This design was run with modified .lib files in place of the original ASAP7 PDK's. Gate delays, capacitances and power were changed (see the excerpt below), so these are not the results of the original ASAP7. The PDK's .lef, .gds and wire RC files are unchanged.

--- src/rtl/nibble_exec.sv ---
// nibble_exec: execute stage of a 4-bit nibble processor.
//
// Sequences FETCH -> EXEC for one-byte instructions and
// FETCH -> EXEC -> FETCH2 -> JUMP for two-byte jumps. It drives the
// PC/fetch enables of the upstream stage and holds the accumulator, the
// flags and the output data register.
//
// Build option: define NIBBLE_EXEC_HALT_EN so that opcode 0xF halts the core.
// Without it, 0xF is a NOP and halted is tied low.
//
// Ports:
//   clk            rising-edge clock
//   reset          asynchronous active-low reset
//   inst, oprnd    opcode / operand nibbles from the fetch register
//   data_in        RAM/input-port data, sampled in EXEC
//   enable_counter PC increment enable
//   enable_fetch   fetch-register load enable
//   load_counter   PC load strobe (PC <= jump_addr)
//   jump_addr      jump target {hi_nibble, inst, oprnd}
//   accu           accumulator
//   c_flag, z_flag carry/borrow flag and zero flag
//   data_out       registered data for OUT/STM
//   out_we, ram_we one-cycle write strobes
//   halted         high while in HALT
module nibble_exec #(
    parameter int unsigned ADDR_W = 12
) (
    input  logic              clk,
    input  logic              reset,
    input  logic [3:0]        inst,
    input  logic [3:0]        oprnd,
    input  logic [3:0]        data_in,
    output logic              enable_counter,
    output logic              enable_fetch,
    output logic              load_counter,
    output logic [ADDR_W-1:0] jump_addr,
    output logic [3:0]        accu,
    output logic              c_flag,
    output logic              z_flag,
    output logic [3:0]        data_out,
    output logic              out_we,
    output logic              ram_we,
    output logic              halted
);

    typedef enum logic [2:0] {
        S_FETCH,
        S_EXEC,
        S_FETCH2,
        S_JUMP,
        S_HALT
    } state_t;

    state_t     state_q, state_d;
    logic [3:0] accu_q, accu_d;
    logic       c_q, c_d;
    logic       z_q, z_d;
    logic [3:0] dout_q, dout_d;
    logic [3:0] hi_q, hi_d;
    logic       cond_q, cond_d;
`ifdef NIBBLE_EXEC_HALT_EN
    logic       halted_q, halted_d;
`endif

    logic [3:0] addend;
    logic [4:0] sum;
    logic [3:0] nand_res;

    always_comb begin
        addend   = (inst == 4'h5) ? data_in : oprnd;
        sum      = {1'b0, accu_q} + {1'b0, addend};
        nand_res = ~(accu_q & oprnd);

        state_d = state_q;
        accu_d  = accu_q;
        c_d     = c_q;
        z_d     = z_q;
        dout_d  = dout_q;
        hi_d    = hi_q;
        cond_d  = cond_q;
`ifdef NIBBLE_EXEC_HALT_EN
        halted_d = halted_q;
`endif

        case (state_q)
            S_FETCH:  state_d = S_EXEC;
            S_EXEC: begin
                state_d = S_FETCH;
                case (inst)
                    4'h1: begin
                        accu_d = oprnd;
                        z_d    = (oprnd == 4'h0);
                    end
                    4'h2: begin
                        accu_d = data_in;
                        z_d    = (data_in == 4'h0);
                    end
                    4'h3, 4'hE: dout_d = accu_q;
                    4'h4, 4'h5: begin
                        accu_d = sum[3:0];
                        c_d    = sum[4];
                        z_d    = (sum[3:0] == 4'h0);
                    end
                    4'h6: begin
                        accu_d = accu_q - oprnd;
                        c_d    = (accu_q < oprnd);
                        z_d    = (accu_q == oprnd);
                    end
                    4'h7: begin
                        accu_d = nand_res;
                        z_d    = (nand_res == 4'h0);
                    end
                    4'h8: begin
                        c_d = (accu_q < oprnd);
                        z_d = (accu_q == oprnd);
                    end
                    4'h9, 4'hA, 4'hB, 4'hC, 4'hD: begin
                        // Condition is frozen from the flags at this edge;
                        // nothing between here and JUMP can change them.
                        hi_d    = oprnd;
                        state_d = S_FETCH2;
                        case (inst)
                            4'hA:    cond_d = c_q;
                            4'hB:    cond_d = ~c_q;
                            4'hC:    cond_d = z_q;
                            4'hD:    cond_d = ~z_q;
                            default: cond_d = 1'b1;
                        endcase
                    end
`ifdef NIBBLE_EXEC_HALT_EN
                    4'hF: begin
                        state_d  = S_HALT;
                        halted_d = 1'b1;
                    end
`endif
                    default: ;
                endcase
            end
            S_FETCH2: state_d = S_JUMP;
            S_JUMP:   state_d = S_FETCH;
            S_HALT:   state_d = S_HALT;
            default:  state_d = S_FETCH;
        endcase
    end

    always_ff @(posedge clk or negedge reset) begin
        if (!reset) begin
            state_q <= S_FETCH;
            accu_q  <= '0;
            c_q     <= 1'b0;
            z_q     <= 1'b0;
            dout_q  <= '0;
            hi_q    <= '0;
            cond_q  <= 1'b0;
`ifdef NIBBLE_EXEC_HALT_EN
            halted_q <= 1'b0;
`endif
        end else begin
            state_q <= state_d;
            accu_q  <= accu_d;
            c_q     <= c_d;
            z_q     <= z_d;
            dout_q  <= dout_d;
            hi_q    <= hi_d;
            cond_q  <= cond_d;
`ifdef NIBBLE_EXEC_HALT_EN
            halted_q <= halted_d;
`endif
        end
    end

    // Strobes are decoded from state and opcode only, gated by reset so they
    // stay low while reset is held even though the state sits in FETCH.
    always_comb begin
        enable_fetch   = reset && ((state_q == S_FETCH) || (state_q == S_FETCH2));
        enable_counter = enable_fetch;
        load_counter   = reset && (state_q == S_JUMP) && cond_q;
        out_we         = reset && (state_q == S_EXEC) && (inst == 4'h3);
        ram_we         = reset && (state_q == S_EXEC) && (inst == 4'hE);
    end

    assign jump_addr = {hi_q, inst, oprnd};
    assign accu      = accu_q;
    assign c_flag    = c_q;
    assign z_flag    = z_q;
    assign data_out  = dout_q;
`ifdef NIBBLE_EXEC_HALT_EN
    assign halted    = halted_q;
`else
    assign halted    = 1'b0;
`endif

endmodule

--- config.mk ---
export PLATFORM = asap7
export DESIGN_NAME = nibble_exec
export DESIGN_NICKNAME = d
export VERILOG_FILES = /design/src/rtl/nibble_exec.sv
export SDC_FILE = /design/constraint.sdc
export NUM_CORES = 1
export LEC_CHECK = 0
export BUFFER_PORTS_ARGS = -buffer_cell BUFx2_ASAP7_75t_R
export CORE_MARGIN = 1.2
export CORE_UTILIZATION = 60
export CORNER = TC
export CTS_CLUSTER_SIZE = 24
export DETAILED_ROUTE_END_ITERATION = 6
export HOLD_SLACK_MARGIN = 10.0
export PLACE_DENSITY = 0.95
export SLEW_MARGIN = 20
export SYNTH_ARGS = -nofsm -noshare
export SYNTH_HDL_FRONTEND = slang
export SYNTH_SLANG_ARGS = --single-unit
export TC_NLDM_LIB_FILES = /design/modified/asap7sc7p5t_AO_RVT_TT_nldm_211120.lib /design/modified/asap7sc7p5t_INVBUF_RVT_TT_nldm_220122.lib /design/modified/asap7sc7p5t_OA_RVT_TT_nldm_211120.lib /design/modified/asap7sc7p5t_SIMPLE_RVT_TT_nldm_211120.lib /design/modified/asap7sc7p5t_SEQ_RVT_TT_nldm_220123.lib
--- constraint.sdc ---
# times in ps, capacitances in fF
create_clock -name clk -period 712 [get_ports clk]
set_clock_uncertainty 20 [all_clocks]
set_input_delay 35.6 -clock clk [delete_from_list [all_inputs] [get_ports clk]]
set_output_delay 35.6 -clock clk [all_outputs]
set_load 5 [all_outputs]
--- asap7_excerpts/config.mk ---
# Excerpt of asap7/config.mk
# The design's config.mk overrides what is set with ?=.
export DONT_USE_CELLS          = *x1p*_ASAP7* *xp*_ASAP7*
export DONT_USE_CELLS          += SDF* ICG*
export IO_PLACER_H             ?= M4
export IO_PLACER_V             ?= M5
export PLACE_DENSITY ?= 0.60
export MIN_ROUTING_LAYER       ?= M2
export MIN_CLK_ROUTING_LAYER   ?= M4
export MAX_ROUTING_LAYER       ?= M7
--- asap7_excerpts/tech.lef ---
# Excerpt of asap7/lef/asap7_tech_1x_201209.lef
LAYER M2
  TYPE ROUTING ;
  DIRECTION HORIZONTAL ;
  WIDTH 0.018 ;
  PITCH 0.045 0.036 ;
END M2
LAYER M3
  TYPE ROUTING ;
  DIRECTION VERTICAL ;
  PITCH 0.036 ;
  WIDTH 0.018 ;
END M3
LAYER M4
  TYPE ROUTING ;
  DIRECTION HORIZONTAL ;
  PITCH 0.048 ;
  WIDTH 0.024 ;
END M4
LAYER M5
  TYPE ROUTING ;
  DIRECTION VERTICAL ;
  PITCH 0.048 ;
  WIDTH 0.024 ;
END M5
LAYER M6
  TYPE ROUTING ;
  DIRECTION HORIZONTAL ;
  PITCH 0.064 ;
  WIDTH 0.032 ;
END M6
LAYER M7
  TYPE ROUTING ;
  DIRECTION VERTICAL ;
  PITCH 0.064 ;
  WIDTH 0.032 ;
  TYPE ROUTING ;
  DIRECTION VERTICAL ;
END M7
# Excerpt of asap7/lef/asap7sc7p5t_28_R_1x_220121a.lef
SITE asap7sc7p5t
  CLASS CORE ;
  SIZE 0.054 BY 0.270 ;
END asap7sc7p5t
--- asap7_excerpts/setRC.tcl ---
# Excerpt of asap7/setRC.tcl
# kohm/um and fF/um, for estimates until the routed wires are extracted.
set_layer_rc -layer M2 -resistance 4.62311E-02 -capacitance 1.84542E-01
set_layer_rc -layer M3 -resistance 3.63251E-02 -capacitance 1.53955E-01
set_layer_rc -layer M4 -resistance 2.03083E-02 -capacitance 1.89434E-01
set_layer_rc -layer M5 -resistance 1.93005E-02 -capacitance 1.71593E-01
set_layer_rc -layer M6 -resistance 1.18619E-02 -capacitance 1.76146E-01
set_layer_rc -layer M7 -resistance 1.25311E-02 -capacitance 1.47030E-01
set_wire_rc -signal -resistance 3.23151E-02 -capacitance 1.73323E-01
set_wire_rc -clock -resistance 5.13971E-02 -capacitance 1.44549E-01
--- asap7_excerpts/modified/cells.lib ---
/* Modified .lib (not the original ASAP7 values) */
/* An excerpt, not the whole library; the values are the modified ones that the flow read. It holds,
   for a selection of cell families, the type with the most instances after synthesis of the first
   run. It also covers part of the worst setup path after synthesis of the first run. Some of that
   path's arcs have their delay table, with only the index points near the path's slews and loads.
   Where several tables fit an arc's edges, the slowest sets its delay; tables that set no delay on
   this path are left out. The other tables are samples, cut to their first index points. Units and
   nominal conditions, the same in each file, are given once. Everything else is left out. */
/* /design/modified/asap7sc7p5t_AO_RVT_TT_nldm_211120.lib (modified) */
library (asap7sc7p5t_AO_RVT_TT_nldm_211120) {
  delay_model : table_lookup;
  capacitive_load_unit (1,ff);
  leakage_power_unit : "1pW";
  time_unit : "1ps";
  voltage_unit : "1V";
  nom_voltage : 0.7;
  lu_table_template (delay_template_7x7_x1) {
    variable_1 : input_net_transition;
    variable_2 : total_output_net_capacitance;
  }
  cell (AO21x1_ASAP7_75t_R) {
    area : 0.08748;
    leakage_power () {
      value : 156.52;
    }
    pin (Y) {
      direction : output;
      function : "(A1 * A2) + (B)";
    }
    pin (A1) {
      direction : input;
      capacitance : 0.639429;
    }
    pin (A2) {
      direction : input;
      capacitance : 0.655523;
    }
    pin (B) {
      direction : input;
      capacitance : 0.656348;
    }
  }
  cell (AOI21x1_ASAP7_75t_R) {
    area : 0.11664;
    pin (Y) {
      direction : output;
      function : "(!A1 * !B) + (!A2 * !B)";
      timing () {
        related_pin : "A1";
        timing_sense : negative_unate;
        timing_type : combinational;
        cell_rise (delay_template_7x7_x1) {
          index_1 ("5, 10, 20");
          index_2 ("0.36, 0.72, 1.44");
          values ( \
            "6.74367, 8.00482, 10.4281", \
            "7.77303, 9.02221, 11.46", \
            "9.30889, 10.8127, 13.5217" \
          );
        }
      }
    }
    pin (A1) {
      direction : input;
      capacitance : 1.2794;
    }
    pin (A2) {
      direction : input;
      capacitance : 1.10778;
    }
    pin (B) {
      direction : input;
      capacitance : 1.30453;
    }
  }
}
/* /design/modified/asap7sc7p5t_INVBUF_RVT_TT_nldm_220122.lib (modified) */
library (asap7sc7p5t_INVBUF_RVT_TT_nldm_211120) {
  lu_table_template (delay_template_7x7_x1) {
    variable_1 : input_net_transition;
    variable_2 : total_output_net_capacitance;
  }
  power_lut_template (power_template_7x7_x1) {
    variable_1 : input_transition_time;
    variable_2 : total_output_net_capacitance;
  }
  cell (BUFx2_ASAP7_75t_R) {
    area : 0.0729;
    leakage_power () {
      value : 152.797;
    }
    pin (Y) {
      direction : output;
      function : "A";
      timing () {
        related_pin : "A";
        timing_sense : positive_unate;
        timing_type : combinational;
        cell_fall (delay_template_7x7_x1) {
          index_1 ("5, 10, 20");
          index_2 ("1.44, 2.88");
          values ( \
            "12.7436, 14.8472", \
            "13.9065, 16.025", \
            "16.4457, 18.5052" \
          );
        }
      }
      internal_power () {
        related_pin : "A";
        rise_power (power_template_7x7_x1) {
          index_1 ("5, 10");
          index_2 ("1.44, 2.88, 5.76");
          values ( \
            "0.173793, 0.182104, 0.189609", \
            "0.170148, 0.177769, 0.186268" \
          );
        }
      }
    }
    pin (A) {
      direction : input;
      capacitance : 0.65182;
    }
  }
  cell (INVx1_ASAP7_75t_R) {
    area : 0.04374;
    leakage_power () {
      value : 72.6455;
    }
    pin (Y) {
      direction : output;
      function : "!A";
      timing () {
        related_pin : "A";
        timing_sense : negative_unate;
        timing_type : combinational;
        cell_fall (delay_template_7x7_x1) {
          index_1 ("40, 80");
          index_2 ("0.72, 1.44");
          values ( \
            "14.994, 20.1395", \
            "19.614, 26.8012" \
          );
        }
      }
    }
    pin (A) {
      direction : input;
      capacitance : 0.731515;
    }
  }
}
/* /design/modified/asap7sc7p5t_OA_RVT_TT_nldm_211120.lib (modified) */
library (asap7sc7p5t_OA_RVT_TT_nldm_211120) {
  lu_table_template (delay_template_7x7_x1) {
    variable_1 : input_net_transition;
    variable_2 : total_output_net_capacitance;
  }
  cell (OA211x2_ASAP7_75t_R) {
    area : 0.11664;
    pin (Y) {
      direction : output;
      function : "(A1 * B * C) + (A2 * B * C)";
      timing () {
        related_pin : "A1";
        timing_sense : positive_unate;
        timing_type : combinational;
        cell_rise (delay_template_7x7_x1) {
          index_1 ("5, 10, 20, 40");
          index_2 ("1.44, 2.88");
          values ( \
            "19.0159, 22.0422", \
            "20.0344, 23.0645", \
            "22.2716, 25.2908", \
            "26.4597, 29.4911" \
          );
        }
      }
    }
    pin (A1) {
      direction : input;
      capacitance : 0.600353;
    }
    pin (A2) {
      direction : input;
      capacitance : 0.635797;
    }
    pin (B) {
      direction : input;
      capacitance : 0.484389;
    }
    pin (C) {
      direction : input;
      capacitance : 0.497478;
    }
  }
  cell (OA21x2_ASAP7_75t_R) {
    area : 0.10206;
    leakage_power () {
      value : 158.262;
    }
    pin (Y) {
      direction : output;
      function : "(A1 * B) + (A2 * B)";
    }
    pin (A1) {
      direction : input;
      capacitance : 0.682261;
    }
    pin (A2) {
      direction : input;
      capacitance : 0.719416;
    }
    pin (B) {
      direction : input;
      capacitance : 0.704364;
    }
  }
}
/* /design/modified/asap7sc7p5t_SIMPLE_RVT_TT_nldm_211120.lib (modified) */
library (asap7sc7p5t_SIMPLE_RVT_TT_nldm_211120) {
  lu_table_template (delay_template_7x7_x1) {
    variable_1 : input_net_transition;
    variable_2 : total_output_net_capacitance;
  }
  power_lut_template (power_template_7x7_x1) {
    variable_1 : input_transition_time;
    variable_2 : total_output_net_capacitance;
  }
  cell (AND3x1_ASAP7_75t_R) {
    area : 0.08748;
    leakage_power () {
      value : 88.6688;
    }
    pin (Y) {
      direction : output;
      function : "(A * B * C)";
    }
    pin (A) {
      direction : input;
      capacitance : 0.548472;
    }
    pin (B) {
      direction : input;
      capacitance : 0.514304;
    }
    pin (C) {
      direction : input;
      capacitance : 0.51363;
    }
  }
  cell (AND5x1_ASAP7_75t_R) {
    area : 0.11664;
    pin (Y) {
      direction : output;
      function : "(A * B * C * D * E)";
      timing () {
        related_pin : "A";
        timing_sense : positive_unate;
        timing_type : combinational;
        cell_rise (delay_template_7x7_x1) {
          index_1 ("10, 20, 40");
          index_2 ("5.76, 11.52");
          values ( \
            "47.1861, 66.9414", \
            "49.1245, 68.9078", \
            "53.6092, 73.4058" \
          );
        }
      }
    }
    pin (A) {
      direction : input;
      capacitance : 0.479372;
    }
    pin (B) {
      direction : input;
      capacitance : 0.434926;
    }
    pin (C) {
      direction : input;
      capacitance : 0.434063;
    }
    pin (D) {
      direction : input;
      capacitance : 0.435401;
    }
    pin (E) {
      direction : input;
      capacitance : 0.469672;
    }
  }
  cell (FAx1_ASAP7_75t_R) {
    area : 0.20412;
    leakage_power () {
      value : 305.552;
    }
    pin (CON) {
      direction : output;
      function : "(!A * !B) + (!A * !CI) + (!B * !CI)";
      timing () {
        related_pin : "CI";
        timing_sense : negative_unate;
        timing_type : combinational;
        when : "(!A * B)";
        cell_rise (delay_template_7x7_x1) {
          index_1 ("5, 10");
          index_2 ("2.88, 5.76");
          values ( \
            "27.9083, 45.5545", \
            "29.1003, 46.9121" \
          );
        }
      }
    }
    pin (SN) {
      direction : output;
      function : "(A * B * !CI) + (A * !B * CI) + (!A * B * CI) + (!A * !B * !CI)";
    }
    pin (A) {
      direction : input;
      capacitance : 1.97312;
    }
    pin (B) {
      direction : input;
      capacitance : 2.15645;
    }
    pin (CI) {
      direction : input;
      capacitance : 1.61402;
    }
  }
  cell (NAND2x1_ASAP7_75t_R) {
    area : 0.08748;
    leakage_power () {
      value : 72.9884;
    }
    pin (Y) {
      direction : output;
      function : "(!A) + (!B)";
      timing () {
        related_pin : "A";
        timing_sense : negative_unate;
        timing_type : combinational;
        cell_rise (delay_template_7x7_x1) {
          index_1 ("5, 10, 20");
          index_2 ("0.72, 1.44, 2.88");
          values ( \
            "7.05643, 9.07208, 13.0035", \
            "8.2229, 10.3047, 14.223", \
            "10.7105, 12.7531, 16.7199" \
          );
        }
      }
      internal_power () {
        related_pin : "B";
        rise_power (power_template_7x7_x1) {
          index_1 ("5, 10");
          index_2 ("0.72, 1.44");
          values ( \
            "0.317988, 0.330637", \
            "0.305478, 0.315388" \
          );
        }
      }
    }
    pin (A) {
      direction : input;
      capacitance : 1.02979;
    }
    pin (B) {
      direction : input;
      capacitance : 1.02994;
    }
  }
  cell (NOR2x1_ASAP7_75t_R) {
    area : 0.08748;
    leakage_power () {
      value : 118.991;
    }
    pin (Y) {
      direction : output;
      function : "(!A * !B)";
      timing () {
        related_pin : "A";
        timing_sense : negative_unate;
        timing_type : combinational;
        cell_rise (delay_template_7x7_x1) {
          index_1 ("5, 10");
          index_2 ("0.72, 1.44, 2.88");
          values ( \
            "8.45149, 11.0064, 16.0395", \
            "9.82071, 12.3957, 17.455" \
          );
        }
      }
    }
    pin (A) {
      direction : input;
      capacitance : 1.05143;
    }
    pin (B) {
      direction : input;
      capacitance : 1.06804;
    }
  }
  cell (OR3x1_ASAP7_75t_R) {
    area : 0.08748;
    leakage_power () {
      value : 86.9321;
    }
    pin (Y) {
      direction : output;
      function : "(A) + (B) + (C)";
      timing () {
        related_pin : "C";
        timing_sense : positive_unate;
        timing_type : combinational;
        cell_fall (delay_template_7x7_x1) {
          index_1 ("10, 20, 40");
          index_2 ("0.72, 1.44, 2.88");
          values ( \
            "27.3296, 30.7106, 36.3037", \
            "29.2927, 32.669, 38.2391", \
            "32.7594, 36.1689, 41.7775" \
          );
        }
      }
    }
    pin (A) {
      direction : input;
      capacitance : 0.544188;
    }
    pin (B) {
      direction : input;
      capacitance : 0.508817;
    }
    pin (C) {
      direction : input;
      capacitance : 0.50908;
    }
  }
  cell (TIEHIx1_ASAP7_75t_R) {
    area : 0.04374;
    leakage_power () {
      value : 1.11358;
    }
    pin (H) {
      direction : output;
      function : "1";
    }
  }
  cell (XNOR2x2_ASAP7_75t_R) {
    area : 0.16038;
    leakage_power () {
      value : 267.287;
    }
    pin (Y) {
      direction : output;
      function : "(A * B) + (!A * !B)";
      timing () {
        related_pin : "A";
        timing_sense : positive_unate;
        timing_type : combinational;
        when : "B";
        cell_rise (delay_template_7x7_x1) {
          index_1 ("5, 10, 20");
          index_2 ("1.44, 2.88, 5.76");
          values ( \
            "18.0987, 21.1532, 26.3985", \
            "19.053, 22.107, 27.3535", \
            "20.911, 23.9549, 29.1819" \
          );
        }
      }
    }
    pin (A) {
      direction : input;
      capacitance : 1.06019;
    }
    pin (B) {
      direction : input;
      capacitance : 1.02498;
    }
  }
}
/* /design/modified/asap7sc7p5t_SEQ_RVT_TT_nldm_220123.lib (modified) */
library (asap7sc7p5t_SEQ_RVT_TT_nldm_220123) {
  lu_table_template (delay_template_7x7) {
    variable_1 : input_net_transition;
    variable_2 : total_output_net_capacitance;
  }
  power_lut_template (passive_power_template_7x1) {
    variable_1 : input_transition_time;
  }
  cell (DFFASRHQNx1_ASAP7_75t_R) {
    area : 0.37908;
    leakage_power () {
      value : 317.411;
    }
    pin (QN) {
      direction : output;
      function : "IQN";
      timing () {
        related_pin : "CLK";
        timing_sense : non_unate;
        timing_type : rising_edge;
        cell_rise (delay_template_7x7) {
          index_1 ("5, 10");
          index_2 ("0.72, 1.44, 2.88");
          values ( \
            "36.4131, 40.0955, 46.1511", \
            "37.6376, 41.3189, 47.3786" \
          );
        }
      }
    }
    pin (CLK) {
      direction : input;
      capacitance : 0.513818;
      internal_power () {
        when : "(!D * !RESETN * !SETN * !QN)";
        rise_power (passive_power_template_7x1) {
          index_1 ("5, 10, 20");
          values ( \
            "0.459264, 0.454266, 0.445872" \
          );
        }
      }
    }
    pin (D) {
      direction : input;
      capacitance : 0.623464;
    }
    pin (RESETN) {
      direction : input;
      capacitance : 0.821167;
    }
    pin (SETN) {
      direction : input;
      capacitance : 1.19819;
    }
    ff (IQN,IQNN) {
      clear : "!SETN";
      clocked_on : "CLK";
      next_state : "!D";
      preset : "!RESETN";
    }
  }
}
The following results are with the modified .lib, not the original.
Word level (Yosys, flattened, before mapping)
Index checks and enable logic that the tools add are counted.
{"block": "op_classes", "n_div": 0, "n_lt_le_gt_ge": 1, "n_eq_ne": 19, "n_reduce_logical": 24, "n_shift": 0, "muxes": 7, "multipliers": 0, "bitwise": 4, "n_addsub": 2}
{"operator": "4-bit == test, second input constant", "count": 7}
{"operator": "4-bit one-hot mux with 5 select lines", "count": 1}
{"operator": "4-bit by 3-bit == test with 1-bit output, second input constant", "count": 4}
{"operator": "4-bit zero test", "count": 4}
{"operator": "3-bit one-hot mux with 4 select lines", "count": 1}
{"operator": "2-bit AND reduction", "count": 5}
{"operator": "5-bit nonzero test", "count": 2}
{"operator": "4-bit by 2-bit == test with 1-bit output, second input constant", "count": 2}
{"operator": "3-bit by 2-bit == test with 1-bit output, second input constant", "count": 2}
{"operator": "1-bit logical AND", "count": 6}
{"operator": "2-bit OR reduction", "count": 3}
{"operator": "4-bit by 4-bit adder with 5-bit output", "count": 1}
{"operator": "1-bit one-hot mux with 5 select lines", "count": 1}
{"operator": "5-bit OR reduction", "count": 1}
{"operator": "4-bit bitwise AND", "count": 1}
{"operator": "4-bit by 1-bit == test with 1-bit output, second input constant", "count": 1}
{"operator": "4-bit == test", "count": 1}
{"operator": "4-bit less-than comparator", "count": 1}
{"operator": "4-bit two-way mux", "count": 1}
{"operator": "4-bit inverter", "count": 1}
{"operator": "1-bit one-hot mux with 4 select lines", "count": 1}
{"operator": "4-bit subtractor", "count": 1}
{"operator": "3-bit by 1-bit == test with 1-bit output, second input constant", "count": 1}
{"operator": "3-bit == test, second input constant", "count": 1}
{"operator": "other kinds (6)", "count": 7}
{"block": "totals", "wordCells": 64, "romBits": 0, "latchBits": 0, "n_memories": 0, "output_inout_bits": 28, "ram_bits": 0, "register_bits": 18, "inputBits": 14}

Longest topological paths before layout
Gate-level depths: netlist of the first run.
{"block": "depth", "word_depth": 5, "mapped_depth": 13, "mapped_depth_nobuf": 11}

Least setup slack after synthesis of the first run
Ideal clock, no wire load.
{"block": "synth_timing", "path_kind": "input port to flip-flop", "start": "input port inst[1]", "end": "register z_q (netlist: z_flag)", "arrival_time_ps": 299.5, "n_path_buf": 1, "cell_stages": 12, "setup_time_ps": 13.3, "required_time_ps": 678.7, "slack_ps": 379.2, "cell_sequence": "INVx1 > AND5x1 > AOI21x1 > OR2x2 > BUFx2 > FAx1 > INVx1 > OR3x1 > AOI21x1 > OR4x1 > AND4x1 > OA211x2"}
{"block": "synth_via", "elab_chain_cells": 5, "elab_cells_between_ends": 15, "cone_classes": "add/sub: 1; eq/ne: 7; mux: 2; reduce/logical: 5"}
{"element": "from (decl)", "line": "30", "source": "input logic [3:0] inst,"}
{"element": "4-bit by 3-bit == test with 1-bit output", "line": "70, 89"}
{"element": "4-bit two-way mux", "line": "70", "source": "addend = (inst == 4'h5) ? data_in : oprnd;"}
{"element": "4-bit by 4-bit adder with 5-bit output", "line": "71", "source": "sum = {1'b0, accu_q} + {1'b0, addend};"}
{"element": "4-bit zero test", "line": "102", "source": "z_d = (sum[3:0] == 4'h0);"}
{"element": "1-bit one-hot mux with 5 select lines", "line": "89", "source": "case (inst)"}
{"element": "to (signal assigned)", "line": "162", "source": "z_q <= z_d;"}
{"element": "to (decl)", "line": "57", "source": "logic z_q, z_d;"}
Parallel ways exist; a longest one is shown, timed or not.
A chain may end at the register's enable or synchronous reset.

Final worst setup path of the first run
{"block": "layout_timing", "start": "input port inst[2]", "end": "register z_q (netlist: z_flag)"}
The elaborated chain is that of the path after synthesis.

Use of the excerpt's cells after synthesis of the first run
{"cell": "INVx1", "count": 30, "area_um2": 1.312}
{"cell": "BUFx2", "count": 22, "area_um2": 1.604}
{"cell": "NAND2x1", "count": 21, "area_um2": 1.837}
{"cell": "DFFASRHQNx1", "count": 18, "area_um2": 6.823}
{"cell": "AO21x1", "count": 14, "area_um2": 1.225}
{"cell": "OA21x2", "count": 13, "area_um2": 1.327}
{"cell": "OR3x1", "count": 13, "area_um2": 1.137}
{"cell": "AND3x1", "count": 12, "area_um2": 1.050}
{"cell": "OA211x2", "count": 8, "area_um2": 0.933}
{"cell": "XNOR2x2", "count": 7, "area_um2": 1.123}
{"cell": "AND5x1", "count": 5, "area_um2": 0.583}
{"cell": "AOI21x1", "count": 5, "area_um2": 0.583}
{"cell": "NOR2x1", "count": 5, "area_um2": 0.437}
{"cell": "FAx1", "count": 4, "area_um2": 0.816}
{"cell": "TIEHIx1", "count": 1, "area_um2": 0.044}
{"cell": "other types (17)", "count": 42, "area_um2": 4.797}
{"cell": "all cells", "count": 220, "area_um2": 25.632}

Cell delays on the worst setup path before layout of the first run
Ideal clock, no wire load.
{"block": "synth_path_start", "path_kind": "input port to flip-flop", "port_arrival_ps": 35.6}
{"cell": "INVx1", "pins": "A to Y", "edges": "fall to rise", "input_slew_ps": 0.0, "output_load_fF": 3.60, "cell_delay_ps": 18.9, "out_arrival_ps": 54.5}
{"cell": "AND5x1", "pins": "A to Y", "edges": "rise to rise", "input_slew_ps": 38.0, "output_load_fF": 1.30, "cell_delay_ps": 37.8, "out_arrival_ps": 92.3}
{"cell": "AOI21x1", "pins": "B to Y", "edges": "rise to fall", "input_slew_ps": 18.3, "output_load_fF": 1.39, "cell_delay_ps": 10.4, "out_arrival_ps": 102.7}
{"cell": "OR2x2", "pins": "B to Y", "edges": "fall to fall", "input_slew_ps": 14.2, "output_load_fF": 0.65, "cell_delay_ps": 22.2, "out_arrival_ps": 124.8}
{"cell": "BUFx2", "pins": "A to Y", "edges": "fall to fall", "input_slew_ps": 8.1, "output_load_fF": 2.83, "cell_delay_ps": 15.5, "out_arrival_ps": 140.3}
{"cell": "FAx1", "pins": "CI to CON", "edges": "fall to rise", "input_slew_ps": 9.8, "output_load_fF": 4.32, "cell_delay_ps": 38.0, "out_arrival_ps": 178.3}
{"cell": "INVx1", "pins": "A to Y", "edges": "rise to fall", "input_slew_ps": 74.4, "output_load_fF": 0.99, "cell_delay_ps": 21.5, "out_arrival_ps": 199.8}
{"cell": "OR3x1", "pins": "C to Y", "edges": "fall to fall", "input_slew_ps": 24.9, "output_load_fF": 1.28, "cell_delay_ps": 32.8, "out_arrival_ps": 232.6}
{"cell": "AOI21x1", "pins": "A1 to Y", "edges": "fall to rise", "input_slew_ps": 14.9, "output_load_fF": 0.51, "cell_delay_ps": 9.1, "out_arrival_ps": 241.7}
{"cell": "OR4x1", "pins": "D to Y", "edges": "rise to rise", "input_slew_ps": 10.3, "output_load_fF": 0.51, "cell_delay_ps": 14.8, "out_arrival_ps": 256.5}
{"cell": "AND4x1", "pins": "C to Y", "edges": "rise to rise", "input_slew_ps": 7.9, "output_load_fF": 0.59, "cell_delay_ps": 24.4, "out_arrival_ps": 280.8}
{"cell": "OA211x2", "pins": "A1 to Y", "edges": "rise to rise", "input_slew_ps": 11.8, "output_load_fF": 0.62, "cell_delay_ps": 18.7, "out_arrival_ps": 299.5}
{"block": "synth_capture", "arrival_time_ps": 299.5, "required_time_ps": 678.7, "slack_ps": 379.2}

The following results are with the modified .lib, not the original.
==> metrics.txt, run 1 <==
# TYPE chip_impl_metric gauge
chip_impl_info{name="outcome",value="complete, no violations"} 1
chip_impl_metric{name="timing.max_cap.violations",unit=""} 0
chip_impl_metric{name="post_synth_xor_area_fraction",unit="%"} 6.88
chip_impl_metric{name="synthArstFlopShare",unit="%"} 100
chip_impl_metric{name="post_cts_resized",unit=""} 0
chip_impl_metric{name="syn-cell-area",unit="µm²"} 25.6
chip_impl_metric{name="peakVddDrop",unit="mV"} 1.61
chip_impl_metric{name="pin_count",unit=""} 42
chip_impl_info{name="yosys-top-cells-area",value="DFFASRHQNx1_ASAP7_75t_R (27%), NAND2x1_ASAP7_75t_R (7.2%), BUFx2_ASAP7_75t_R (6.3%)"} 1
chip_impl_metric{name="final.min_clock_period",unit="ps"} 387
chip_impl_metric{name="grt_pass1_vias",unit=""} 1951
chip_impl_metric{name="layout.core_utilization",unit="%"} 72.5
chip_impl_metric{name="cts_max_path_buffers",unit=""} 2
chip_impl_metric{name="final-hold-violation-count",unit=""} 0
chip_impl_metric{name="cp.arrival",unit="ps"} 385
chip_impl_metric{name="syn2layout_area_growth",unit="%"} 13.8
chip_impl_metric{name="unique_masters_post_synth",unit=""} 32
chip_impl_metric{name="worst-endpoint-required",unit="ps"} 710
chip_impl_metric{name="finalSetupViolCount",unit=""} 0
chip_impl_info{name="min-delay-path-class",value="input pin to register"} 1
chip_impl_metric{name="grt_first_pass_wirelength",unit="µm"} 855
chip_impl_metric{name="place_congestion",unit=""} 0.529
chip_impl_metric{name="area_of_the_die",unit="µm²"} 79.9
chip_impl_metric{name="htreeDepth",unit=""} 1
chip_impl_info{name="cts_tree",value="done"} 1
chip_impl_info{name="rsz0062_at_grt",value="no"} 1
chip_impl_metric{name="cellPowerDensity",unit="mW/mm²"} 5630
chip_impl_metric{name="sequential_cell_area",unit="µm²"} 6.82
chip_impl_metric{name="drv_slew",unit=""} 0
chip_impl_metric{name="core_area",unit="µm²"} 40.2
chip_impl_info{name="critical_setup_path_class",value="input pin to register"} 1
chip_impl_metric{name="avgSynthCellArea",unit="µm²"} 0.117
chip_impl_metric{name="synth-compound-area-share",unit="%"} 22.9
chip_impl_metric{name="max_freq",unit="GHz"} 2.58
chip_impl_metric{name="finalSetupTns",unit="ps"} 0
chip_impl_metric{name="detail_route.drc_violations",unit=""} 0
chip_impl_metric{name="synth-warning-count",unit=""} 1
chip_impl_info{name="most_frequent_cell_after_synthesis",value="INVx1_ASAP7_75t_R"} 1
chip_impl_metric{name="synth-seq-cells",unit=""} 18
chip_impl_metric{name="final.period_utilization",unit="%"} 54.4
chip_impl_metric{name="via_count",unit=""} 2085
chip_impl_metric{name="synth.yosys.seq_area_share",unit="%"} 26.6
chip_impl_info{name="postSynth.topFlopCell",value="DFFASRHQNx1_ASAP7_75t_R"} 1
chip_impl_metric{name="final_antenna_net_count",unit=""} 0
chip_impl_metric{name="initial_utilization",unit="%"} 63.7
chip_impl_metric{name="final_layout_size_suffix_gt1_share",unit="%"} 36.0
chip_impl_info{name="timing.critical_path.from_type",value="input pin"} 1
chip_impl_info{name="synth_top_cells_by_count",value="INVx1_ASAP7_75t_R (30), BUFx2_ASAP7_75t_R (22), NAND2x1_ASAP7_75t_R (21), DFFASRHQNx1_ASAP7_75t_R (18), AO21x1_ASAP7_75t_R (14)"} 1
chip_impl_metric{name="global_route.overflow_total",unit=""} 0
chip_impl_info{name="largest_family_of_logic_cells_by_synthesized_area",value="simple AND/OR/NAND/NOR gates"} 1
chip_impl_metric{name="pin_count_of_the_biggest_net_entering_global_routing",unit=""} 22
chip_impl_info{name="netlist.top_cell.by_area",value="DFFASRHQNx1_ASAP7_75t_R"} 1
chip_impl_metric{name="synthesized_area_fraction_occupied_by_and_or_nand_nor_cells",unit="%"} 25.5
chip_impl_metric{name="headroom_to_the_max_slew_limit",unit="%"} 66.9
chip_impl_info{name="clock-root-buffer",value="BUFx2_ASAP7_75t_R"} 1
chip_impl_metric{name="wl_per_cell",unit="µm"} 1.76
chip_impl_metric{name="yosys.area.top_type_share",unit="%"} 26.6
chip_impl_metric{name="grt_use_total",unit="%"} 8.19
chip_impl_metric{name="cts_hold_buf",unit=""} 2
chip_impl_metric{name="portBuffers",unit=""} 40
chip_impl_metric{name="cts.sinks",unit=""} 18
chip_impl_metric{name="fillerInstances",unit=""} 228
chip_impl_metric{name="synth_fa_ha_area_share",unit="%"} 4.72
chip_impl_metric{name="n_antenna_cell",unit=""} 0
chip_impl_metric{name="clkSlewWorstSetupHoldPaths",unit="ps"} 21
chip_impl_metric{name="die_x",unit="µm"} 8.94
chip_impl_metric{name="die_height",unit="µm"} 8.94
chip_impl_metric{name="post_cts_setup_repair_bufs",unit=""} 0
chip_impl_metric{name="clk_latency",unit="ps"} 31
chip_impl_metric{name="dp_hpwl",unit="µm"} 416
chip_impl_metric{name="detailedRoute.firstIterationViolations",unit=""} 36
chip_impl_metric{name="worstPathMaxFanout",unit=""} 21
chip_impl_metric{name="totalWireLength",unit="µm"} 534
chip_impl_info{name="crit_path_end_kind",value="register"} 1
chip_impl_metric{name="syn-instance-count",unit=""} 220
chip_impl_metric{name="dr.pass1.iters",unit=""} 2
chip_impl_metric{name="vias_per_cell",unit=""} 6.86
chip_impl_metric{name="static-leakage-power",unit="nW"} 21.0
chip_impl_metric{name="standard_cell_row_count",unit=""} 23
chip_impl_metric{name="multi_input_comb_area",unit="µm²"} 15.4
chip_impl_metric{name="timing_worst_slew_pin_value",unit="ps"} 106
chip_impl_metric{name="cts_inserted_buffers",unit=""} 3
chip_impl_metric{name="layout.nets",unit=""} 278
## cell usage in the layout (no fill, tap or decap), types with 2 or more instances in the layout
master and instances:
AND5x1_ASAP7_75t_R 5, OA211x2_ASAP7_75t_R 8, NOR2x1_ASAP7_75t_R 5, AND4x1_ASAP7_75t_R 2, OAI21x1_ASAP7_75t_R 2, OR4x1_ASAP7_75t_R 5, MAJx2_ASAP7_75t_R 3, AOI211x1_ASAP7_75t_R 2
OR3x1_ASAP7_75t_R 13, OA21x2_ASAP7_75t_R 13, FAx1_ASAP7_75t_R 4, INVx1_ASAP7_75t_R 30, DFFASRHQNx1_ASAP7_75t_R 18, INVx2_ASAP7_75t_R 3, XOR2x2_ASAP7_75t_R 4, XNOR2x2_ASAP7_75t_R 7
AND2x2_ASAP7_75t_R 8, BUFx2_ASAP7_75t_R 45, NAND2x1_ASAP7_75t_R 21, AND3x1_ASAP7_75t_R 12, AOI21x1_ASAP7_75t_R 5, AO32x1_ASAP7_75t_R 5, TIEHIx1_ASAP7_75t_R 18, AO21x1_ASAP7_75t_R 14
## metal layers
layer	wire length (µm)	vias up	GRT usage [%]
M1	-	786	-
M2	178	1093	17.8
M3	261	186	17.1
M4	74	20	2.03
M5	19	0	2.82
M6	0	0	0
M7	0	-	0
## power breakdown
group	internal [W]	switching, W	total (W)
clock network	0.00000445	0.00000920	0.0000137
logic	0.0000402	0.0000418	0.0000820
registers	0.0000600	0.00000856	0.0000686
total	0.000105	0.0000596	0.000164
## worst paths after layout
kind                          start          end  slack (ps)  depth (start not counted)
max                         inst[2]       z_flag         325                         11
min                        oprnd[3]      hi_q[3]          12                          2
max reg2reg                 accu[0]       z_flag         395                          8
min reg2reg                  cond_q       cond_q          23                          1
max in group asynchronous     reset  data_out[1]         638                          3
min in group asynchronous     reset   state_q[0]          15                          3
## through the flow
stage | power, W | worst slack (ps) | instances | hold WS (ps) | area (µm²)
5_1_grt | 0.000169 | 314 | 304 | 10.7 | 29.2
3_3_place_gp | 0.000150 | 310 | 299 | 24.0 | 28.8
3_5_place_dp | 0.000151 | 300 | 299 | 24.0 | 28.8
4_1_cts | 0.000164 | 331 | 304 | 10.7 | 29.2
2_1_floorplan | 0.000138 | 379 | 237 | 0.575 | 26.4
6_report | 0.000164 | 325 | 304 | 11.7 | 29.2
## critical path: stages
cell                 delay (ps)
BUFx2_ASAP7_75t_R            31
INVx2_ASAP7_75t_R            27
OR4x1_ASAP7_75t_R            73
OA21x2_ASAP7_75t_R           34
FAx1_ASAP7_75t_R             45
INVx1_ASAP7_75t_R            26
OR3x1_ASAP7_75t_R            34
AOI21x1_ASAP7_75t_R          10
OR4x1_ASAP7_75t_R            20
AND4x1_ASAP7_75t_R           26
OA211x2_ASAP7_75t_R          19
## state kept, by name (all words and copies together) (netlist names)
register / count
hi_q: 4
cond_q: 1
data_out: 4
state_q: 3
accu: 4
z_flag: 1
c_flag: 1
## final cells by class
| type | count | area share (%) |
|---|---|---|
| Multi-Input combinational cell | 143 | 52.8 |
| Sequential cell | 18 | 23.4 |
| Timing Repair Buffer | 42 | 10.5 |
| Inverter | 33 | 5.10 |
| Tap cell | 46 | 4.60 |
| Tie cell | 19 | 2.85 |
| Clock buffer | 3 | 0.750 |
## kinds of logic after synthesis
logic type	Yosys count
xor gates and xnor gates	11
AOI/OAI and AO/OA	53
DFF	18
other	2
buffers and inverters	57
and+or+nand+nor	72
adders and majority gates	7
Note: power is estimated with default switching activity, not from simulation.
==> run 2, diff against run 1 <==
- CORE_UTILIZATION: 60 -> 50
- PLACE_DENSITY: 0.95 -> 0.86
- clock period: 712 -> 310 ps (I/O delays scaled with it)
The following results are with the modified .lib, not the original.
==> run 2 against run 1 <==
Combinational power increased by 150%. Highest routed layer unchanged. Hold slack improved by 0.58 ps. Clock-buffer cell count increased by 1. Final cell count increased by 8.9%. Die area increased by 14%. Via count increased by 3.4%. Flip-flop and latch count unchanged. Largest cell class unchanged. Sequential share of layout area decreased by 1.6 points. Utilization decreased by 6.9 points. Power increased by 140%. Setup slack got worse by 290 ps.
==> metrics.txt, run 2 (synthesis gave the netlist of run 1 again) <==
# TYPE chip_impl_metric gauge
chip_impl_metric{name="critical_path_buf_inv_count",unit=""} 3
chip_impl_metric{name="dr.pass1.iters",unit=""} 3
chip_impl_metric{name="clkSlewWorstSetupHoldPaths",unit="ps"} 25
chip_impl_info{name="slowest_stage",value="FAx1_ASAP7_75t_R"} 1
chip_impl_metric{name="worstPathMaxFanout",unit=""} 9
chip_impl_metric{name="grt_first_pass_wirelength",unit="µm"} 930
chip_impl_info{name="crit_top_cell",value="MAJx2_ASAP7_75t_R"} 1
chip_impl_metric{name="placed_area",unit="µm²"} 29.9
chip_impl_metric{name="standard_cell_row_count",unit=""} 25
chip_impl_metric{name="n_antenna_cell",unit=""} 0
chip_impl_metric{name="pin_count",unit=""} 42
chip_impl_metric{name="fin_ws",unit="ps"} 31.9
chip_impl_metric{name="via_count",unit=""} 2156
chip_impl_metric{name="grt_pass1_vias",unit=""} 2038
chip_impl_metric{name="stdcell_count",unit=""} 331
chip_impl_metric{name="preCtsSetupSlack",unit="ps"} -0.307
chip_impl_metric{name="peakVddDrop",unit="mV"} 2.99
chip_impl_metric{name="wl_per_cell",unit="µm"} 1.74
chip_impl_info{name="clock-root-buffer",value="BUFx2_ASAP7_75t_R"} 1
chip_impl_metric{name="cts.sinks",unit=""} 18
chip_impl_metric{name="totalWireLength",unit="µm"} 575
chip_impl_metric{name="layout.core_utilization",unit="%"} 65.5
chip_impl_metric{name="worst-endpoint-required",unit="ps"} 310
chip_impl_metric{name="dp_hpwl",unit="µm"} 443
chip_impl_info{name="crit_path_cell_trace",value="BUFx2 -> INVx2 -> OR4x1 -> BUFx6f -> NAND2x1 -> OA21x2 -> MAJx2 -> MAJx2 -> FAx1 -> NOR2x1 -> AND4x1 -> OA211x2"} 1
chip_impl_metric{name="numPlacedInstances",unit=""} 314
chip_impl_metric{name="final_antenna_net_count",unit=""} 0
chip_impl_metric{name="max_freq",unit="GHz"} 3.60
chip_impl_info{name="regToRegStartpoint",value="accu[0]"} 1
chip_impl_metric{name="post_cts_resized",unit=""} 0
chip_impl_metric{name="clk_latency",unit="ps"} 32
chip_impl_metric{name="layout.nets",unit=""} 300
chip_impl_metric{name="timing_worst_slew_pin_value",unit="ps"} 101
chip_impl_metric{name="place_congestion",unit=""} 0.534
chip_impl_info{name="mostFrequentLayoutCell",value="BUFx2_ASAP7_75t_R"} 1
chip_impl_metric{name="cellPowerDensity",unit="mW/mm²"} 12800
chip_impl_info{name="timing.critical_path.from_type",value="input pin"} 1
chip_impl_metric{name="design_area",unit="µm²"} 31.3
chip_impl_metric{name="cts_inserted_buffers",unit=""} 3
chip_impl_metric{name="final-hold-violation-count",unit=""} 0
chip_impl_metric{name="initial_utilization",unit="%"} 53.7
chip_impl_info{name="critical_path.top_delay_family",value="simple AND/OR/NAND/NOR gates"} 1
chip_impl_metric{name="htreeDepth",unit=""} 1
chip_impl_info{name="min-delay-path-class",value="input pin to register"} 1
chip_impl_info{name="startpoint",value="inst[2]"} 1
chip_impl_metric{name="grt_use_total",unit="%"} 7.92
chip_impl_metric{name="global_route.overflow_total",unit=""} 0
chip_impl_metric{name="detailedRoute.firstIterationViolations",unit=""} 63
chip_impl_metric{name="pin_count_of_the_biggest_net_entering_global_routing",unit=""} 19
chip_impl_info{name="timing.hold.worst.start",value="oprnd[3]"} 1
chip_impl_metric{name="cp.arrival",unit="ps"} 278
chip_impl_metric{name="final.period_utilization",unit="%"} 89.7
chip_impl_metric{name="drv_slew",unit=""} 0
chip_impl_info{name="outcome",value="complete, no violations"} 1
chip_impl_metric{name="syn2layout_area_growth",unit="%"} 22.1
chip_impl_metric{name="portBuffers",unit=""} 40
chip_impl_info{name="crit_path_end_kind",value="register"} 1
chip_impl_metric{name="max_stage_delay",unit="ps"} 49
chip_impl_metric{name="cts_max_path_buffers",unit=""} 2
chip_impl_metric{name="post_cts_setup_repair_bufs",unit=""} 0
chip_impl_metric{name="finalSetupTns",unit="ps"} 0
chip_impl_metric{name="timing.max_cap.violations",unit=""} 0
chip_impl_metric{name="final_layout_size_suffix_gt1_share",unit="%"} 41.6
chip_impl_metric{name="final.min_clock_period",unit="ps"} 278
chip_impl_metric{name="area_of_the_die",unit="µm²"} 91.4
chip_impl_metric{name="die_x",unit="µm"} 9.56
chip_impl_metric{name="static-leakage-power",unit="nW"} 23.7
chip_impl_metric{name="vias_per_cell",unit=""} 6.51
chip_impl_metric{name="core_area",unit="µm²"} 47.7
chip_impl_metric{name="headroom_to_the_max_slew_limit",unit="%"} 68.6
chip_impl_info{name="rsz0062_at_grt",value="no"} 1
chip_impl_info{name="cts_tree",value="done"} 1
chip_impl_metric{name="finalSetupViolCount",unit=""} 0
chip_impl_metric{name="detail_route.drc_violations",unit=""} 0
chip_impl_info{name="critical_setup_path_class",value="input pin to register"} 1
chip_impl_metric{name="die_height",unit="µm"} 9.56
chip_impl_info{name="most-common-layout-cells",value="BUFx2_ASAP7_75t_R (56), INVx1_ASAP7_75t_R (29), NAND2x1_ASAP7_75t_R (21)"} 1
==> run 2: timing repair <==
action	4_1_cts	5_1_grt
setup endpoints to repair	0	0
endpoints found under the hold margin	23	0
hold buffers	13	0
==> run 2: worst register-to-register path, stage by stage (launching register included) <==
cell and delay [ps]:
DFFASRHQNx1_ASAP7_75t_R 54, OR2x2_ASAP7_75t_R 33, MAJx2_ASAP7_75t_R 25, MAJx2_ASAP7_75t_R 23, FAx1_ASAP7_75t_R 49, AO21x1_ASAP7_75t_R 26
OR3x1_ASAP7_75t_R 27, OA21x2_ASAP7_75t_R 13
==> run 2: through the flow <==
step,total power [W],hold WS (ps)
global route,0.000410,11.5
detailed placement,0.000354,8.57
floorplan,0.000318,-19.5
finish,0.000399,12.2
CTS,0.000399,10.9
global placement,0.000352,8.27
==> run 2: power by group <==
| part | internal (W) | leakage [nW] | switching [W] |
|---|---|---|---|
| registers | 0.000138 | 3.60 | 0.0000155 |
| clock network | 0.0000208 | 0.497 | 0.0000235 |
| logic | 0.0000991 | 19.6 | 0.000102 |
| total | 0.000258 | 23.7 | 0.000141 |
==> run 2: path summary, 6_finish.rpt <==
kind	depth (start not counted)	slack, ps	to
setup / recovery	12	32	z_flag
hold / removal	4	12	hi_q[3]
setup reg to reg	7	37	accu[3]
hold reg to reg	1	24	cond_q
max in group asynchronous	5	231	data_out[2]
min in group asynchronous	5	15	c_flag
==> run 2: per-layer routing <==
metal  GRT usage (%)  routed length, µm
M2              17.3                202
M3              16.0                279
M4              2.05                 70
M5              3.09                 23
M6                 0                  0
M7                 0                  0
==> run 2: area by class of cell <==
cell class	count	area [µm²]
Clock buffer	4	0.394
Tie cell	19	0.831
Multi-Input combinational cell	143	15.4
Inverter	33	1.50
Sequential cell	18	6.82
Fill cell	269	16.5
Timing Repair Buffer	64	4.88
Tap cell	50	1.46
==> run 3, diff against run 2 <==
- PLACE_DENSITY: 0.86 -> 0.89
The following results are with the modified .lib, not the original.
==> run 3 against run 2 <==
Final cell count rose by 0.91%. Critical endpoint is now accu[2]. Setup slack got worse by 0.64 ps. Non-clock buffer count rose by 3. Utilization rose by 0.52 points. Largest cell class unchanged. Routed wire length rose by 0.17%. Hold slack got worse by 1.0 ps. Clock power barely moved. Sequential share of layout area fell by 0.17 points.
==> metrics.txt, run 3 (synthesis gave the netlist of run 1 again) <==
# TYPE chip_impl_metric gauge
chip_impl_metric{name="dr.pass1.iters",unit=""} 4
chip_impl_metric{name="pin_count_of_the_biggest_net_entering_global_routing",unit=""} 20
chip_impl_info{name="outcome",value="complete, no violations"} 1
chip_impl_metric{name="drv_slew",unit=""} 0
chip_impl_metric{name="n_antenna_cell",unit=""} 0
chip_impl_metric{name="global_route.overflow_total",unit=""} 0
chip_impl_metric{name="timing_worst_slew_pin_value",unit="ps"} 101
chip_impl_metric{name="wl_per_cell",unit="µm"} 1.72
chip_impl_metric{name="finalSetupViolCount",unit=""} 0
chip_impl_metric{name="clk_latency",unit="ps"} 32
chip_impl_metric{name="die_x",unit="µm"} 9.56
chip_impl_metric{name="numPlacedInstances",unit=""} 316
chip_impl_metric{name="post_cts_setup_repair_bufs",unit=""} 0
chip_impl_metric{name="detail_route.drc_violations",unit=""} 0
chip_impl_metric{name="final-hold-violation-count",unit=""} 0
chip_impl_info{name="cts_tree",value="done"} 1
chip_impl_metric{name="final_layout_size_suffix_gt1_share",unit="%"} 42.3
chip_impl_metric{name="stdcell_count",unit=""} 334
chip_impl_metric{name="core_area",unit="µm²"} 47.7
chip_impl_metric{name="grt_use_total",unit="%"} 7.97
chip_impl_info{name="timing.critical_path.from_type",value="register"} 1
chip_impl_info{name="min-delay-path-class",value="input pin to register"} 1
chip_impl_metric{name="worst-endpoint-required",unit="ps"} 310
chip_impl_info{name="mostFrequentLayoutCell",value="BUFx2_ASAP7_75t_R"} 1
chip_impl_metric{name="area_of_the_die",unit="µm²"} 91.4
chip_impl_metric{name="final_antenna_net_count",unit=""} 0
chip_impl_metric{name="peakVddDrop",unit="mV"} 2.73
chip_impl_metric{name="cellPowerDensity",unit="mW/mm²"} 12700
chip_impl_metric{name="layout.nets",unit=""} 303
chip_impl_metric{name="pin_count",unit=""} 42
chip_impl_info{name="max_layer_used",value="M5"} 1
chip_impl_metric{name="cts_max_path_buffers",unit=""} 2
chip_impl_metric{name="cts.sinks",unit=""} 18
chip_impl_metric{name="headroom_to_the_max_slew_limit",unit="%"} 68.4
chip_impl_metric{name="finalSetupTns",unit="ps"} 0
chip_impl_metric{name="worstPathMaxFanout",unit=""} 6
chip_impl_metric{name="reg2reg_setup_slack",unit="ps"} 31
chip_impl_info{name="clock-root-buffer",value="BUFx2_ASAP7_75t_R"} 1
chip_impl_metric{name="wl_m2",unit="µm"} 190
chip_impl_metric{name="cts_inserted_buffers",unit=""} 3
chip_impl_metric{name="totalWireLength",unit="µm"} 576
chip_impl_metric{name="final.period_utilization",unit="%"} 89.9
chip_impl_metric{name="m3RoutedLength",unit="µm"} 289
chip_impl_metric{name="final.min_clock_period",unit="ps"} 279
chip_impl_metric{name="timing.max_cap.violations",unit=""} 0
chip_impl_info{name="most-common-layout-cells",value="BUFx2_ASAP7_75t_R (57), INVx1_ASAP7_75t_R (29), NAND2x1_ASAP7_75t_R (21)"} 1
chip_impl_info{name="rsz0062_at_grt",value="no"} 1
chip_impl_metric{name="length_of_routed_m4_wiring",unit="µm"} 80
chip_impl_metric{name="initial_utilization",unit="%"} 53.7
chip_impl_info{name="critical_setup_path_class",value="register to register"} 1
chip_impl_metric{name="detailedRoute.firstIterationViolations",unit=""} 54
chip_impl_metric{name="grt_pass1_vias",unit=""} 2030
chip_impl_info{name="crit_path_end_kind",value="register"} 1
chip_impl_metric{name="dp_hpwl",unit="µm"} 445
chip_impl_metric{name="htreeDepth",unit=""} 1
chip_impl_metric{name="place_congestion",unit=""} 0.538
chip_impl_metric{name="portBuffers",unit=""} 40
chip_impl_metric{name="die_height",unit="µm"} 9.56
chip_impl_metric{name="fillerInstances",unit=""} 268
chip_impl_metric{name="post_cts_resized",unit=""} 0
chip_impl_metric{name="grt_first_pass_wirelength",unit="µm"} 930
chip_impl_metric{name="static-leakage-power",unit="nW"} 24.0
chip_impl_metric{name="via_count",unit=""} 2129
chip_impl_metric{name="syn2layout_area_growth",unit="%"} 23.0
chip_impl_metric{name="max_freq",unit="GHz"} 3.59
chip_impl_metric{name="cp.arrival",unit="ps"} 278
chip_impl_metric{name="standard_cell_row_count",unit=""} 25
chip_impl_metric{name="vias_per_cell",unit=""} 6.37
chip_impl_metric{name="clkSlewWorstSetupHoldPaths",unit="ps"} 24
run 3: per-stage QoR:
| stage | total power (W) | setup WS (ps) | cell area, µm² | hold slack [ps] | utilization (%) |
|---|---|---|---|---|---|
| global route | 0.000410 | 26.9 | 31.5 | 12.1 | 66.0 |
| CTS | 0.000400 | 31.6 | 31.5 | 11.0 | 66.0 |
| global placement | 0.000353 | 5.62 | 30.1 | 7.60 | 63.1 |
| finish | 0.000399 | 31.2 | 31.5 | 11.2 | 66.0 |
| detailed placement | 0.000354 | 2.47 | 30.1 | 8.36 | 63.1 |
| floorplan | 0.000318 | 0.0306 | 26.4 | -19.5 | - |
run 3: cell type report:
type | instances | area (µm²) | area share, %
sequential | 18 | 6.82 | 21.6
tie | 19 | 0.831 | 2.64
tap | 50 | 1.46 | 4.62
multi-input combinational | 143 | 15.4 | 48.8
inverter | 33 | 1.50 | 4.76
timing repair buffer | 67 | 5.13 | 16.3
clock buffer | 4 | 0.394 | 1.25
run 3: worst paths after layout:
check                         from      end  depth (start not counted)
max                        accu[0]  accu[2]                          9
min                        inst[3]   z_flag                          3
max reg2reg                accu[0]  accu[2]                          9
min reg2reg                 cond_q   cond_q                          1
max in group asynchronous    reset  accu[2]                          5
min in group asynchronous    reset   c_flag                          5
run 3: timing repair:
action,CTS,global route
endpoints found under the setup margin,0,0
hold endpoints to repair,23,0
hold buffers,14,0
run 3: metal layers:
metal / vias up / GRT usage (%)
M7: - / 0
M6: 0 / 0
M5: 0 / 2.33
M4: 17 / 1.87
M3: 158 / 16.8
M2: 1117 / 17.4
M1: 837 / -
run 3: power breakdown:
group	switching (W)	internal (W)
clock	0.0000233	0.0000208
sequential	0.0000152	0.000138
combinational	0.000102	0.0000999
run 3: critical path, stage by stage, from the launching register on:
cell	delay, ps
DFFASRHQNx1_ASAP7_75t_R	53
BUFx3_ASAP7_75t_R	22
AND2x2_ASAP7_75t_R	19
FAx1_ASAP7_75t_R	29
FAx1_ASAP7_75t_R	45
INVx1_ASAP7_75t_R	15
AND3x1_ASAP7_75t_R	24
AOI211x1_ASAP7_75t_R	12
OAI21x1_ASAP7_75t_R	9
AO22x2_ASAP7_75t_R	17
